<file path="src/rtl/elevator_pkg.sv">
// Shared types for the elevator scheduler.
// Direction codes, door/lamp levels, panel bit indices, FSM states.
package elevator_pkg;

  typedef enum logic [1:0] {
    STOP   = 2'b00,
    DOWN   = 2'b01,
    UP     = 2'b10,
    UPDOWN = 2'b11
  } dir_e;

  typedef enum logic [1:0] {
    IDLE,
    MOVE,
    CHECK,
    DOOR
  } state_e;

  localparam logic OPEN  = 1'b1;
  localparam logic CLOSE = 1'b0;
  localparam logic ON    = 1'b1;
  localparam logic OFF   = 1'b0;

  localparam int OPEN_B  = 9;
  localparam int CLOSE_B = 8;

  // SCAN choice when leaving a stop: keep the
  // current heading if work lies ahead, else turn.
  function automatic dir_e scan_dir(
    input dir_e d,
    input logic above,
    input logic below
  );
    dir_e r;
    r = STOP;
    if (d == DOWN) begin
      if (below)      r = DOWN;
      else if (above) r = UP;
    end else begin
      if (above)      r = UP;
      else if (below) r = DOWN;
    end
    return r;
  endfunction

endpackage

</file>
<file path="src/rtl/request_bank.sv">
// Latched hall/car requests with per-floor clear and above/below summary.
// Ports: clk, rst_n, set pulses, floor + clear strobes, lamps, above/below.
module request_bank #(
  parameter int BOTTOM = 1,
  parameter int TOP    = 7
) (
  input  logic              clk,
  input  logic              rst_n,
  input  logic [TOP:BOTTOM] i_up_set,
  input  logic [TOP:BOTTOM] i_dn_set,
  input  logic [TOP:BOTTOM] i_car_set,
  input  logic [2:0]        i_floor,
  input  logic              i_clr_car,
  input  logic              i_clr_up,
  input  logic              i_clr_dn,
  output logic [TOP:BOTTOM] o_up,
  output logic [TOP:BOTTOM] o_dn,
  output logic [TOP:BOTTOM] o_car,
  output logic              o_above,
  output logic              o_below
);
  import elevator_pkg::*;

  localparam int N = TOP - BOTTOM + 1;

  logic [TOP:BOTTOM] r_up, r_dn, r_car;
  logic [TOP:BOTTOM] w_sel, w_hi, w_lo;
  logic [TOP:BOTTOM] w_up_ok, w_dn_ok, w_any;

  always_comb begin
    w_sel   = '0;
    w_hi    = '0;
    w_lo    = '0;
    w_up_ok = '0;
    w_dn_ok = '0;
    for (int i = BOTTOM; i <= TOP; i++) begin
      w_sel[i]   = int'(i_floor) == i;
      w_hi[i]    = int'(i_floor) < i;
      w_lo[i]    = int'(i_floor) > i;
      // no up call at the top, no down call at the bottom
      w_up_ok[i] = i != TOP;
      w_dn_ok[i] = i != BOTTOM;
    end
  end

  // clear is applied after set so it wins on the same bit
  always_ff @(posedge clk or negedge rst_n) begin
    if (!rst_n) begin
      r_up  <= '0;
      r_dn  <= '0;
      r_car <= '0;
    end else begin
      r_up  <= (r_up | (i_up_set & w_up_ok))
             & ~(w_sel & {N{i_clr_up}});
      r_dn  <= (r_dn | (i_dn_set & w_dn_ok))
             & ~(w_sel & {N{i_clr_dn}});
      r_car <= (r_car | i_car_set)
             & ~(w_sel & {N{i_clr_car}});
    end
  end

  assign w_any   = r_up | r_dn | r_car;
  assign o_above = |(w_any & w_hi);
  assign o_below = |(w_any & w_lo);
  assign o_up    = r_up;
  assign o_dn    = r_dn;
  assign o_car   = r_car;

endmodule

</file>
<file path="src/rtl/elevator_scheduler.sv">
// SCAN request scheduler and floor-by-floor motion sequencer.
// Ports: clk, reset, enable, calls, doorState in; floor/dir/lamps out.
module elevator_scheduler #(
  parameter int CLK_PER_FLOOR = 3,
  parameter int DOOR_TIMEOUT  = 16,
  parameter int BOTTOM        = 1,
  parameter int TOP           = 7
) (
  input  logic              clk,
  input  logic              reset,
  input  logic              enable,
  input  logic [TOP:BOTTOM] hallUp,
  input  logic [TOP:BOTTOM] hallDown,
  input  logic [9:1]        internalButton,
  input  logic              doorState,
  output logic [2:0]        currentFloor,
  output logic [1:0]        currentDirection,
  output logic [1:0]        currentFloorButton,
  output logic              moving,
  output logic [TOP:BOTTOM] carLamp,
  output logic [TOP:BOTTOM] upLamp,
  output logic [TOP:BOTTOM] downLamp
);
  import elevator_pkg::*;

  localparam int CW  = $clog2(CLK_PER_FLOOR + 1);
  localparam int TCW = $clog2(DOOR_TIMEOUT + 1);
  // CHECK is the last tick of each floor, so MOVE
  // runs one tick short of the floor period.
  localparam int LD  =
    (CLK_PER_FLOOR >= 2) ? CLK_PER_FLOOR - 2 : 0;
  localparam logic [CW-1:0] LOAD  = CW'(LD);
  localparam logic [2:0]    BOT_F = 3'(BOTTOM);
  localparam logic [2:0]    TOP_F = 3'(TOP);

  state_e          r_state, w_state_n;
  dir_e            r_dir, w_dir_n, w_exit;
  logic [2:0]      r_floor, w_floor_n;
  logic [CW-1:0]   r_cnt, w_cnt_n;
  logic [TCW-1:0]  r_tcnt, w_tcnt_n;
  logic            r_seen, w_seen_n;
  logic            w_clr_car, w_clr_up, w_clr_dn;

  logic [TOP:BOTTOM] w_up, w_dn, w_car;
  logic w_above, w_below, w_ahead;
  logic w_here, w_car_f, w_hall_dir;
  logic w_up_hit, w_dn_hit, w_at_end;
  logic w_timeout, w_unused;

  assign w_unused = ^internalButton[OPEN_B:CLOSE_B];

  request_bank #(.BOTTOM(BOTTOM), .TOP(TOP)) u_bank (
    .clk       (clk),
    .rst_n     (reset),
    .i_up_set  (hallUp),
    .i_dn_set  (hallDown),
    .i_car_set (internalButton[TOP:BOTTOM]),
    .i_floor   (r_floor),
    .i_clr_car (w_clr_car),
    .i_clr_up  (w_clr_up),
    .i_clr_dn  (w_clr_dn),
    .o_up      (w_up),
    .o_dn      (w_dn),
    .o_car     (w_car),
    .o_above   (w_above),
    .o_below   (w_below)
  );

  assign w_car_f  = w_car[r_floor];
  assign w_here   = w_car_f | w_up[r_floor]
                  | w_dn[r_floor];
  assign w_up_hit = w_up[r_floor]
                  | (w_car_f & (r_dir != DOWN));
  assign w_dn_hit = w_dn[r_floor]
                  | (w_car_f & (r_dir != UP));
  assign w_ahead  = (r_dir == UP) ? w_above
                                  : w_below;
  assign w_hall_dir = (r_dir == UP)
                    ? w_up[r_floor]
                    : w_dn[r_floor];
  assign w_at_end =
    ((r_dir == UP)   && (r_floor == TOP_F)) ||
    ((r_dir == DOWN) && (r_floor == BOT_F));
  assign w_timeout = !r_seen &&
    (r_tcnt == TCW'(DOOR_TIMEOUT - 1));
  assign w_exit = scan_dir(r_dir, w_above, w_below);

  always_ff @(posedge clk or negedge reset) begin
    if (!reset) begin
      r_state <= IDLE;
      r_dir   <= STOP;
      r_floor <= BOT_F;
      r_cnt   <= '0;
      r_tcnt  <= '0;
      r_seen  <= 1'b0;
    end else begin
      r_state <= w_state_n;
      r_dir   <= w_dir_n;
      r_floor <= w_floor_n;
      r_cnt   <= w_cnt_n;
      r_tcnt  <= w_tcnt_n;
      r_seen  <= w_seen_n;
    end
  end

  always_comb begin
    w_state_n = r_state;
    w_dir_n   = r_dir;
    w_floor_n = r_floor;
    w_cnt_n   = r_cnt;
    w_tcnt_n  = r_tcnt;
    w_seen_n  = r_seen;
    w_clr_car = 1'b0;
    w_clr_up  = 1'b0;
    w_clr_dn  = 1'b0;
    if (enable) begin
      unique case (r_state)
        IDLE: begin
          w_dir_n = STOP;
          if (w_here) begin
            w_state_n = DOOR;
            w_seen_n  = 1'b0;
            w_tcnt_n  = '0;
          end else if (w_above || w_below) begin
            w_dir_n   = w_exit;
            w_state_n = MOVE;
            w_cnt_n   = LOAD;
          end
        end
        MOVE: begin
          if (r_cnt == '0) begin
            w_floor_n = (r_dir == UP)
                      ? r_floor + 3'd1
                      : r_floor - 3'd1;
            w_state_n = CHECK;
          end else begin
            w_cnt_n = r_cnt - CW'(1);
          end
        end
        CHECK: begin
          if (w_car_f || w_hall_dir ||
              !w_ahead || w_at_end) begin
            if (w_here) begin
              w_state_n = DOOR;
              w_seen_n  = 1'b0;
              w_tcnt_n  = '0;
              // only an opposite hall call here
              if (!w_ahead && !w_car_f &&
                  !w_hall_dir)
                w_dir_n = (r_dir == UP) ? DOWN
                                        : UP;
            end else begin
              w_state_n = IDLE;
              w_dir_n   = STOP;
            end
          end else begin
            w_state_n = MOVE;
            w_cnt_n   = LOAD;
          end
        end
        DOOR: begin
          if (doorState == OPEN) begin
            w_seen_n  = 1'b1;
            w_clr_car = 1'b1;
            w_clr_up  = r_dir != DOWN;
            w_clr_dn  = r_dir != UP;
          end
          if (!r_seen)
            w_tcnt_n = r_tcnt + TCW'(1);
          if (w_timeout) begin
            w_clr_car = 1'b1;
            w_clr_up  = 1'b1;
            w_clr_dn  = 1'b1;
          end
          if (w_timeout ||
              (r_seen && doorState == CLOSE &&
               !w_up_hit && !w_dn_hit)) begin
            w_dir_n   = w_exit;
            w_state_n = (w_exit == STOP) ? IDLE
                                         : MOVE;
            w_cnt_n   = LOAD;
          end
        end
        default: w_state_n = IDLE;
      endcase
    end
  end

  assign moving = (r_state == MOVE) ||
                  (r_state == CHECK);
  assign currentFloor       = r_floor;
  assign currentDirection   = r_dir;
  assign currentFloorButton = moving ? 2'b00
                            : {w_up_hit, w_dn_hit};
  assign carLamp  = w_car;
  assign upLamp   = w_up;
  assign downLamp = w_dn;

endmodule
</file>
<file path="config.mk">
export PLATFORM = ihp-sg13g2
export DESIGN_NAME = elevator_scheduler
export DESIGN_NICKNAME = d
export VERILOG_FILES = /design/src/rtl/elevator_pkg.sv /design/src/rtl/request_bank.sv /design/src/rtl/elevator_scheduler.sv
export SDC_FILE = /design/constraint.sdc
export NUM_CORES = 1
export LEC_CHECK = 0
export BUFFER_PORTS_ARGS = -buffer_cell sg13g2_buf_2
export CAP_MARGIN = 20
export CORE_ASPECT_RATIO = 0.8
export CORE_UTILIZATION = 40
export DETAILED_ROUTE_END_ITERATION = 12
export MAX_ROUTING_LAYER = Metal4
export RECOVER_POWER = 50
export SYNTH_ARGS = -nofsm -noshare
export SYNTH_HDL_FRONTEND = slang
export SYNTH_HIERARCHICAL = 1
export SYNTH_SLANG_ARGS = --single-unit
</file>
<file path="constraint.sdc">
create_clock -name clk -period 4.6 [get_ports clk]
set_clock_uncertainty 0.1 [all_clocks]
set_input_delay 0.23 -clock clk [delete_from_list [all_inputs] [get_ports clk]]
set_output_delay 0.23 -clock clk [all_outputs]
set_load 0.01 [all_outputs]
</file>
Word level (Yosys, flattened, before mapping)
Cells that the tools add are included.
{"block": "word_totals", "ff_bits": 36, "memories": 0, "latch_bits": 0, "mem_bits_rw": 0, "output_inout_bits": 29, "romBits": 0}
{"block": "classes", "addsub": 4, "n_reduce_logical": 33, "shifts": 0, "n_bitwise": 23, "div": 0, "mux": 56, "eq_ne": 28, "order_cmp": 14, "mul": 0}
{"op": "$and 7x7->7", "n": 7}
{"op": "$mux 2", "n": 22}
{"op": "$or 7x7->7", "n": 4}
{"op": "$mux 1", "n": 22}
{"op": "$not 7->7", "n": 3}
{"op": "$ne 2x2->1 const B", "n": 10}
{"op": "$pmux 2 s4", "n": 2}
{"op": "$eq 3x3->1 const B", "n": 5}
{"op": "$mux 5", "n": 3}
{"op": "$pmux 5 s3", "n": 1}
{"op": "$reduce_or 7->1", "n": 2}
{"op": "$lt 3x3->1 const B", "n": 4}
{"op": "$reduce_and 4->1", "n": 3}
{"op": "$bmux 1 s3", "n": 3}
{"op": "$gt 3x3->1 const B", "n": 3}
{"op": "$logic_and 1x1->1", "n": 8}
{"op": "$and 7x6->7", "n": 1}
{"op": "$logic_or 1x1->1", "n": 7}
{"op": "$or 7x6->7", "n": 1}
{"op": "$eq 2x2->1 const B", "n": 3}
{"op": "$eq 3x1->1 const B", "n": 2}
{"op": "$eq 3x2->1 const B", "n": 2}
{"op": "$gt 3x2->1 const B", "n": 2}
{"op": "$logic_not 1->1", "n": 6}
{"op": "23 further kinds", "n": 32}

Logic depth before layout (Yosys ltp)
Gate-level depths: netlist (run 1).
{"block": "depth", "word_depth": 12, "depth_mapped": 10, "depth_no_buf": 9}

By module
Netlist (run 1), hierarchy kept.
{"module": "elevator_scheduler", "cells_per_inst": 155, "seq_area_each_um2": 734.8, "n_inst": 1, "area_each_um2": 2389.5}
{"module": "request_bank", "cells_per_inst": 103, "seq_area_each_um2": 1028.8, "n_inst": 1, "area_each_um2": 1759.9}

Worst setup path after synthesis (run 1)
No wires, ideal clock.
{"block": "synth_timing", "kind": "reg2reg", "start": "reg r_floor[1] (netlist: currentFloor[1])", "end": "reg r_dir[0] (netlist: currentDirection[0])", "setup_slack_ps": 2841, "required_time_ps": 4378, "path_stages_with_launch": 10, "setup_ps": 122, "arrival_ps": 1537, "path_buffers": 3, "synth_period_minus_slack_ps": 1759, "path_cell_list": "dfrbpq_1 -> buf_16 -> buf_16 -> mux2_1 -> mux4_1 -> nor3_2 -> buf_8 -> a21oi_2 -> a221oi_1 -> mux2_1"}
{"block": "synth_between", "elab_chain_cells": 10, "elab_cells_between_ends": 64, "classes_between": "order compare: 13; eq/ne: 5; mux: 18; bitwise: 8; reduce/logical: 20"}
{"item": "from (decl)", "line_no": "elevator_scheduler.sv:38", "source": "logic [2:0] r_floor, w_floor_n;"}
{"item": "from (signal assigned)", "line_no": "elevator_scheduler.sv:99", "source": "r_floor <= w_floor_n;"}
{"item": "parallel branches: the longest is 10 deep, another holds $gt 3x1->1"}
{"item": "to (signal assigned)", "line_no": "elevator_scheduler.sv:98", "source": "r_dir <= w_dir_n;"}
{"item": "to (decl)", "line_no": "elevator_scheduler.sv:37", "source": "dir_e r_dir, w_dir_n, w_exit;"}
Several ways; the timed one is not identified. The select of a mux whose other input is x is not followed.
A chain may end at the register's enable or synchronous reset.

Worst setup path after layout (run 1)
Ends and elaborated chain as after synthesis.

==> results of run 1 <==
worst paths after layout:
check | start | endpoint | slack (ns) | cells after the start
setup / recovery | currentFloor[1] | currentDirection[0] | 2.02 | 10
hold / removal | hallUp[3] | u_bank/o_up[3] | 0.07 | 3
setup reg to reg | currentFloor[1] | currentDirection[0] | 2.02 | 10
hold reg to reg | r_cnt[1] | r_cnt[1] | 0.21 | 2
max in group asynchronous | reset | u_bank/o_dn[1] | 3.74 | 3
min in group asynchronous | reset | r_state[0] | 0.09 | 1
state kept, by name (all words and copies together) (netlist names):
signal	cells
u_bank/o_up	7
currentDirection	2
r_tcnt	5
u_bank/o_car	7
u_bank/o_dn	7
r_cnt	2
r_seen	1
currentFloor	3
r_state	2
power breakdown:
part	total, mW	switching (mW)	internal, mW
registers	0.554	0.0552	0.499
clock network	0.147	0.0728	0.0742
logic	0.476	0.257	0.219
total	1.18	0.385	0.792
layout by cell type (no fill, tap or decap), types with 2 or more instances in the layout:
| cell type | count |
|---|---|
| a21oi_1 | 37 |
| nor2_1 | 36 |
| dfrbpq_1 | 36 |
| buf_2 | 36 |
| buf_1 | 30 |
| inv_1 | 17 |
| nand2_1 | 14 |
| o21ai_1 | 14 |
| mux2_1 | 11 |
| nor3_1 | 10 |
| buf_4 | 9 |
| nor2b_1 | 8 |
| and2_1 | 8 |
| mux2_2 | 7 |
| nand2b_1 | 6 |
| nand3_1 | 6 |
| a22oi_1 | 4 |
| nor3_2 | 4 |
| nand4_1 | 4 |
| a21o_1 | 4 |
| a221oi_1 | 4 |
| xnor2_1 | 4 |
| mux4_1 | 3 |
| nand3b_1 | 3 |
| or3_1 | 3 |
| and2_2 | 2 |
| and3_1 | 2 |
cell type report:
cell class | count | area, um2 | share of cell area, %
Inverter | 14 | 78.0 | 1.66
Timing Repair Buffer | 66 | 544 | 11.6
Multi-Input combinational cell | 201 | 2160 | 45.9
Clock buffer | 9 | 131 | 2.78
Sequential cell | 36 | 1760 | 37.6
Clock inverter | 4 | 21.8 | 0.464
stage by stage:
| step | hold WS, ns | instance area (um2) |
|---|---|---|
| 2_1_floorplan | 0.171 | 4150 |
| 3_3_place_gp | 0.194 | 4570 |
| 3_5_place_dp | 0.193 | 4570 |
| 4_1_cts | 0.0613 | 4720 |
| 5_1_grt | 0.0511 | 4690 |
| 6_report | 0.0734 | 4690 |
critical path, stage by stage, from the launching register on:
cell and delay (ns):
dfrbpq_1 0.24, buf_1 0.20, buf_1 0.21, buf_1 0.19, mux2_2 0.21, mux4_1 0.26
nor3_2 0.23, buf_1 0.19, a22oi_1 0.20, a221oi_1 0.22, mux2_1 0.21
per-layer routing:
metal	vias up	routed length, um	share of wire, %	GRT usage, %
Metal3	18	4030	46	11.1
Metal4	0	51	0.59	0
Metal1	1087	-	-	-
Metal5	-	0	0	-
Metal2	885	4590	53	15.8
cell families after synthesis:
kind of cell | count (synthesis) | synth area share [%]
and+or+nand+nor | 112 | 24.4
AOI/OAI and AO/OA | 64 | 15.2
DFF | 36 | 42.5
muxes | 21 | 10.9
buffers and inverters | 21 | 5.55
xor gates and xnor gates | 4 | 1.40
==> reports/qor.yml, run 1 <==
outcome:
  status: "complete, no violations"
cells_and_area:
  fillers: 618
  drive_above_1_share_pct: 19.1
  nNetsFinal: 355
  diodes: 0
  syn_to_final_growth_pct: 13.1
  utilization_pct: 47.7
  stdcell_count: 330
global_route:
  grt_use_total_pct: 9.15
  antenna_found_initial: 0
  grt_max_degree: 9
  grt_pass1_wl_mm: 14.0
  grt_overflow: 0
  grt_pass1_vias: 2227
sta:
  grt_setup_unrepaired: "no"
  worst_pin_slew_ns: 0.292
  finalMaxSlewViolations: 0
  slew_headroom_pct: 88.4
  fin_setup_tns_ns: 0
  worst_slack_ns: 2.02
  hold_viol: 0
  setup_violations: 0
  min_period_over_period_pct: 56.0
  drv_fanout: 0
  fin_crit_ns: 2.58
  max_freq_mhz: 388
synth:
  synth_nets: 285
  synth.most_common_cell: "a21oi_1"
  ys_top_cells_by_count: "a21oi_1, dfrbpq_1, nor2_1"
  avgSynthCellArea_um2: 16.1
  yosysWarnings: 4
  ys_ff_latch: 36
  syn_area_mm2: 0.00415
  ys_seq_area_share_pct: 42.5
  syn-instance-count: 258
  synth_top_cell_by_area: "dfrbpq_1"
  ys_types: 37
  ys.flop_type: "dfrbpq_1"
  yosysTopAreaCellShare_pct: 42.5
  synth.area.top_cells: "dfrbpq_1, a21oi_1, nor2_1"
die:
  floorplan.initialDensity_pct: 42.1
  io-pin-count: 56
  coreArea_mm2: 0.00985
  row_count: 23
  dieArea_mm2: 0.0188
  nWellTaps: 0
  fp.dieH_um: 126
  dieWidth_um: 149
routing:
  antenna_left: 0
  dr.pass1.iters: 4
  drt_wl_total_mm: 8.67
  viasPerCell: 6.03
  drt-wirelength-per-cell_um: 26.3
  num_vias: 1990
  drt_iter0_markers: 61
  drc: 0
power_and_ir_drop:
  powerDensity_mw_per_mm2: 251
  power_mw: 1.18
  peakVddDrop_mv: 2.55
  p_leak_nw: 337
cts:
  clk_latency_ns: 0.22
  cts_buffers: 9
  cts_resized: 0
  cts_num_sinks: 36
  clk_path_buf_depth: 2
  clk_pin_slew_ns: 0.04
  cts_tree: "done"
  postCtsSetupRepairBufs: 0
  clock-root-buffer: "buf_4"
  cts_hold_buf: 0
  cts_htree_levels: 3
job:
  max_cap_violations: 0
place:
  dp_hpwl_mm: 7.08
  gp_congestion: 0.618
  placed_cells: 317
  post-place-ws_ns: 2.07
  io_buffers: 51
worst_hold_path:
  worst_hold_path_type: "primary input to flip-flop"
critical_path:
  critPathRequiredTime_ns: 4.61
  critPathMaxFanout: 8
  start_kind: "flip-flop"
  worstPathArrival_ns: 2.59
  critical_path_class: "flip-flop to flip-flop"
  end_kind: "flip-flop"
Note: power is estimated with default switching activity, not from simulation.
==> inputs of run 2 (changes only) <==
==> constraint.sdc (replaced) <==
create_clock -name clk -period 2.3 [get_ports clk]
set_clock_uncertainty 0.1 [all_clocks]
set_input_delay 0.115 -clock clk [delete_from_list [all_inputs] [get_ports clk]]
set_output_delay 0.115 -clock clk [all_outputs]
set_load 0.01 [all_outputs]
==> reports/qor.yml, run 2 (synthesis results as in run 1) <==
routing:
  drc: 0
  wl_metal4_um: 178
  num_vias: 2140
  wl_metal3_mm: 4.24
  drt_wl_total_mm: 9.03
  viasPerCell: 6.10
  drt-wirelength-per-cell_um: 25.7
  drt_iter0_markers: 81
  antenna_left: 0
  wl_metal2_mm: 4.61
  dr.pass1.iters: 4
cts:
  cts_htree_levels: 3
  cts_hold_buf: 20
  cts_resized: 0
  clock-root-buffer: "buf_4"
  clk_path_buf_depth: 2
  cts_num_sinks: 36
  cts_buffers: 9
  clk_pin_slew_ns: 0.04
  clk_latency_ns: 0.23
  cts_tree: "done"
  postCtsSetupRepairBufs: 0
critical_path:
  critical_path_class: "flip-flop to flip-flop"
  slowest_stage: "mux4_1"
  crit_chain: "buf_1, mux2_2, mux4_1, nor3_2, a22oi_1, a221oi_1, mux2_1"
  slowest_delay_ns: 0.28
  worstPathArrival_ns: 2.02
  end_kind: "flip-flop"
  critPathMaxFanout: 7
  cp_top_family: "multiplexers"
  start_kind: "flip-flop"
  critPathRequiredTime_ns: 2.31
  critical_path_buf_inv_count: 1
global_route:
  grt_pass1_wl_mm: 14.5
  antenna_found_initial: 0
  grt_use_total_pct: 9.60
  grt_max_degree: 9
  grt_overflow: 0
  grt_pass1_vias: 2263
die:
  fp.dieH_um: 126
  dieArea_mm2: 0.0188
  io-pin-count: 56
  row_count: 23
  nWellTaps: 0
  coreArea_mm2: 0.00985
  dieWidth_um: 149
  floorplan.initialDensity_pct: 42.1
place:
  gp_congestion: 0.621
  io_buffers: 51
  dp_hpwl_mm: 7.17
  post-place-ws_ns: 0.300
sta:
  max_freq_mhz: 496
  hold_viol: 0
  fin_crit_ns: 2.02
  worst_slack_ns: 0.284
  finalMaxSlewViolations: 0
  drv_fanout: 0
  setup_violations: 0
  fin_setup_tns_ns: 0
  worst_pin_slew_ns: 0.316
  grt_setup_unrepaired: "no"
  min_period_over_period_pct: 87.7
  slew_headroom_pct: 87.4
outcome:
  status: "complete, no violations"
cells_and_area:
  fillers: 605
  syn_to_final_growth_pct: 20.8
  nNetsFinal: 376
  drive_above_1_share_pct: 15.7
  diodes: 0
  multi_input_area_mm2: 0.00216
  most-common-layout-cells: "buf_1, a21oi_1, nor2_1, dfrbpq_1, buf_2"
  layout_commonest_cell: "buf_1"
  register_area_mm2: 0.00176
power_and_ir_drop:
  clock_power_share_pct: 12.6
  powerDensity_mw_per_mm2: 475
  combPwrFrac_pct: 40.5
  swShare_pct: 32.7
  peakVddDrop_mv: 3.24
  internal_power_mw: 1.60
  p_switching_mw: 0.778
  p_seq_share_pct: 46.9
  p_leak_nw: 324
worst_hold_path:
  worst_hold_path_type: "primary input to flip-flop"
job:
  max_cap_violations: 0
run 2: cell types whose count changed in the layout (fill, tap and decap cells not counted), sizes merged:
cell         delta
buf             +1
dlygate4sd3    +20
run 2: layout make-up:
| class | count | area share, % |
|---|---|---|
| timing repair buffer | 87 | 17.2 |
| multi-input combinational | 201 | 43.0 |
| clock buffer | 9 | 2.61 |
| clock inverter | 4 | 0.434 |
| inverter | 14 | 1.56 |
| sequential | 36 | 35.2 |
run 2: routing by layer:
| layer | GRT usage [%] | share of wire (%) | up-vias |
|---|---|---|---|
| Metal4 | 0 | 2.0 | 0 |
| Metal1 | - | - | 1128 |
| Metal2 | 16.5 | 51 | 981 |
| Metal3 | 11.7 | 47 | 31 |
| Metal5 | - | 0 | - |
run 2: final timing paths:
kind | startpoint | endpoint | depth (start not counted) | slack, ns
worst max-delay path | currentFloor[1] | currentDirection[0] | 7 | 0.28
min in group asynchronous | reset | u_bank/o_up[7] | 1 | 0.15
worst max register to register | currentFloor[1] | currentDirection[0] | 7 | 0.28
worst min-delay path | enable | r_tcnt[2] | 3 | 0.08
worst min register to register | r_cnt[1] | r_cnt[1] | 2 | 0.21
max in group asynchronous | reset | r_state[0] | 3 | 1.37
run 2: per-stage QoR:
stage	cells	utilization [%]	hold slack, ns	instance area (um2)	total power, mW
after floorplan	258	-	0.112	4150	1.85
after global placement	318	46.5	0.186	4580	2.05
after detailed placement	318	46.5	0.191	4580	2.07
after CTS	351	51.3	0.0351	5050	2.40
after global routing	351	50.9	0.0716	5010	2.54
final	351	50.9	0.0809	5010	2.38
run 2: power groups by stage:
| stage | logic [mW] | clock network (mW) | registers [mW] |
|---|---|---|---|
| after floorplan | 0.731 | 0 | 1.12 |
| after global placement | 0.933 | 0 | 1.12 |
| after detailed placement | 0.948 | 0 | 1.12 |
| after CTS | 0.972 | 0.310 | 1.12 |
| after global routing | 1.07 | 0.339 | 1.13 |
| final | 0.964 | 0.300 | 1.12 |
run 2: worst register-to-register path, stage by stage (launching register included):
cell and delay, ns:
dfrbpq_1 0.24, buf_1 0.19, mux2_2 0.21, mux4_1 0.28, nor3_2 0.24, a22oi_1 0.23, a221oi_1 0.22, mux2_1 0.21
==> inputs of run 3 (changes only) <==
--- a/config.mk
+++ b/config.mk
@@ -10,6 +10,7 @@
 export CORE_ASPECT_RATIO = 0.8
 export CORE_UTILIZATION = 40
 export DETAILED_ROUTE_END_ITERATION = 12
+export GPL_TIMING_DRIVEN = 0
 export MAX_ROUTING_LAYER = Metal4
 export RECOVER_POWER = 50
 export SYNTH_ARGS = -nofsm -noshare
==> reports/qor.yml, run 3 (synthesis results as in run 1) <==
cts:
  clock-root-buffer: "buf_4"
  cts_htree_levels: 3
  clk_pin_slew_ns: 0.05
  cts_num_sinks: 36
  clk_path_buf_depth: 2
  postCtsSetupRepairBufs: 0
  cts_tree: "done"
  cts_buffers: 9
  clk_latency_ns: 0.23
outcome:
  status: "complete, no violations"
routing:
  num_vias: 2138
  wl_metal4_um: 92
  viasPerCell: 6.02
  drt-wirelength-per-cell_um: 25.7
  drt_iter0_markers: 92
  wl_metal3_mm: 4.44
  dr.pass1.iters: 4
  antenna_left: 0
  wl_metal2_mm: 4.59
  drc: 0
  drt_wl_total_mm: 9.12
critical_path:
  end_kind: "flip-flop"
  critPathMaxFanout: 8
  start_kind: "flip-flop"
  worst_r2r_path_depth: 12
  worstPathArrival_ns: 2.19
  critPathRequiredTime_ns: 2.31
  critical_path_class: "flip-flop to flip-flop"
  timing.rr.start: "currentFloor[1]"
  r2r_slack_ns: 0.12
  reg2reg_to: "currentDirection[1]"
die:
  nWellTaps: 0
  dieArea_mm2: 0.0188
  dieWidth_um: 149
  io-pin-count: 56
  floorplan.initialDensity_pct: 42.1
  fp.dieH_um: 126
  row_count: 23
  coreArea_mm2: 0.00985
sta:
  worst_slack_ns: 0.119
  setup_violations: 0
  hold_viol: 0
  slew_headroom_pct: 88.0
  max_freq_mhz: 458
  worst_pin_slew_ns: 0.301
  fin_crit_ns: 2.18
  drv_fanout: 0
  grt_setup_unrepaired: "no"
  finalMaxSlewViolations: 0
  min_period_over_period_pct: 94.8
place:
  post-place-ws_ns: -0.0891
  dp_hpwl_mm: 7.17
  gp_congestion: 0.618
  io_buffers: 51
global_route:
  grt_use_total_pct: 9.42
  grt_pass1_wl_mm: 14.2
  grt_overflow: 0
  grt_max_degree: 9
  grt_pass1_vias: 2223
  antenna_found_initial: 0
cells_and_area:
  utilization_pct: 52.3
  nNetsFinal: 380
  most-common-layout-cells: "a21oi_1, nor2_1, dfrbpq_1, buf_1, buf_2"
  diodes: 0
  drive_above_1_share_pct: 17.7
  layout_commonest_cell: "a21oi_1"
  syn_to_final_growth_pct: 24.2
job:
  max_cap_violations: 0
worst_hold_path:
  whs_endpoint: "r_tcnt[2]"
  hold_path_depth: 3
  hp-start: "enable"
  worst_hold_path_type: "primary input to flip-flop"
power_and_ir_drop:
  powerDensity_mw_per_mm2: 484
  peakVddDrop_mv: 5.32
  p_leak_nw: 322
==> run 3: cell count changes in the layout (fill, tap and decap cells not counted), sizes merged <==
cell  delta
buf      +4
==> run 3: repair_timing <==
action,4_1_cts,5_1_grt
gates resized for setup,2,2
endpoints found under the setup margin,4,4
hold endpoints to repair,20,0
pin swaps,1,1
hold buffers,20,0
cloned,0,0
==> run 3: cell type report <==
cell class,count,area [um2]
plain buffers,7,152
clock buffers,9,131
clock inverters,4,21.8
fillers,572,4690
inverters,14,78.0
multi-input cells,201,2160
flip-flops and latches,36,1760
repair buffers,84,853
==> run 3: where the power goes <==
group          internal (mW)  total (mW)  switching (mW)
clock network          0.149       0.311           0.162
logic                  0.539        1.07           0.526
registers              0.997        1.12           0.120
==> run 3: critical path, cell delays in order (launching register included) <==
cell and delay (ns):
dfrbpq_1 0.22, buf_4 0.15, buf_16 0.10, buf_16 0.07
buf_2 0.11, mux2_1 0.18, mux4_1 0.26, nor3_2 0.14
buf_8 0.11, buf_2 0.12, a21oi_2 0.08, a221oi_1 0.22
mux2_1 0.21
==> run 3: worst max-delay path by stage <==
stage | start | cells past startpoint | to | slack (ns)
final | currentFloor[1] | 12 | currentDirection[1] | 0.12
after global routing | currentFloor[1] | 12 | currentDirection[1] | 0.02
after CTS | currentFloor[1] | 12 | currentDirection[1] | 0.006
after detailed placement | currentFloor[1] | 12 | currentDirection[1] | -0.09
after global placement | currentFloor[1] | 8 | currentDirection[1] | 0.35
after floorplan | currentFloor[1] | 9 | currentDirection[0] | 0.54
==> run 3: routing by layer <==
layer	GRT usage (%)	up-vias	part of all wire [%]
Metal1	-	1132	-
Metal2	15.2	981	50
Metal3	12.2	25	49
Metal4	0	0	1.0
Metal5	-	-	0
==> run 3: stage by stage <==
stage,hold WS (ns),std cells,power [mW],cell area [um2],setup TNS (ns)
after floorplan,0.112,258,1.85,4150,0
after global placement,0.186,309,2.12,4610,0
after detailed placement,0.189,322,2.16,4710,-0.182
final,0.0683,355,2.49,5150,0
after CTS,0.0600,355,2.51,5190,0
after global routing,0.0584,355,2.64,5150,0
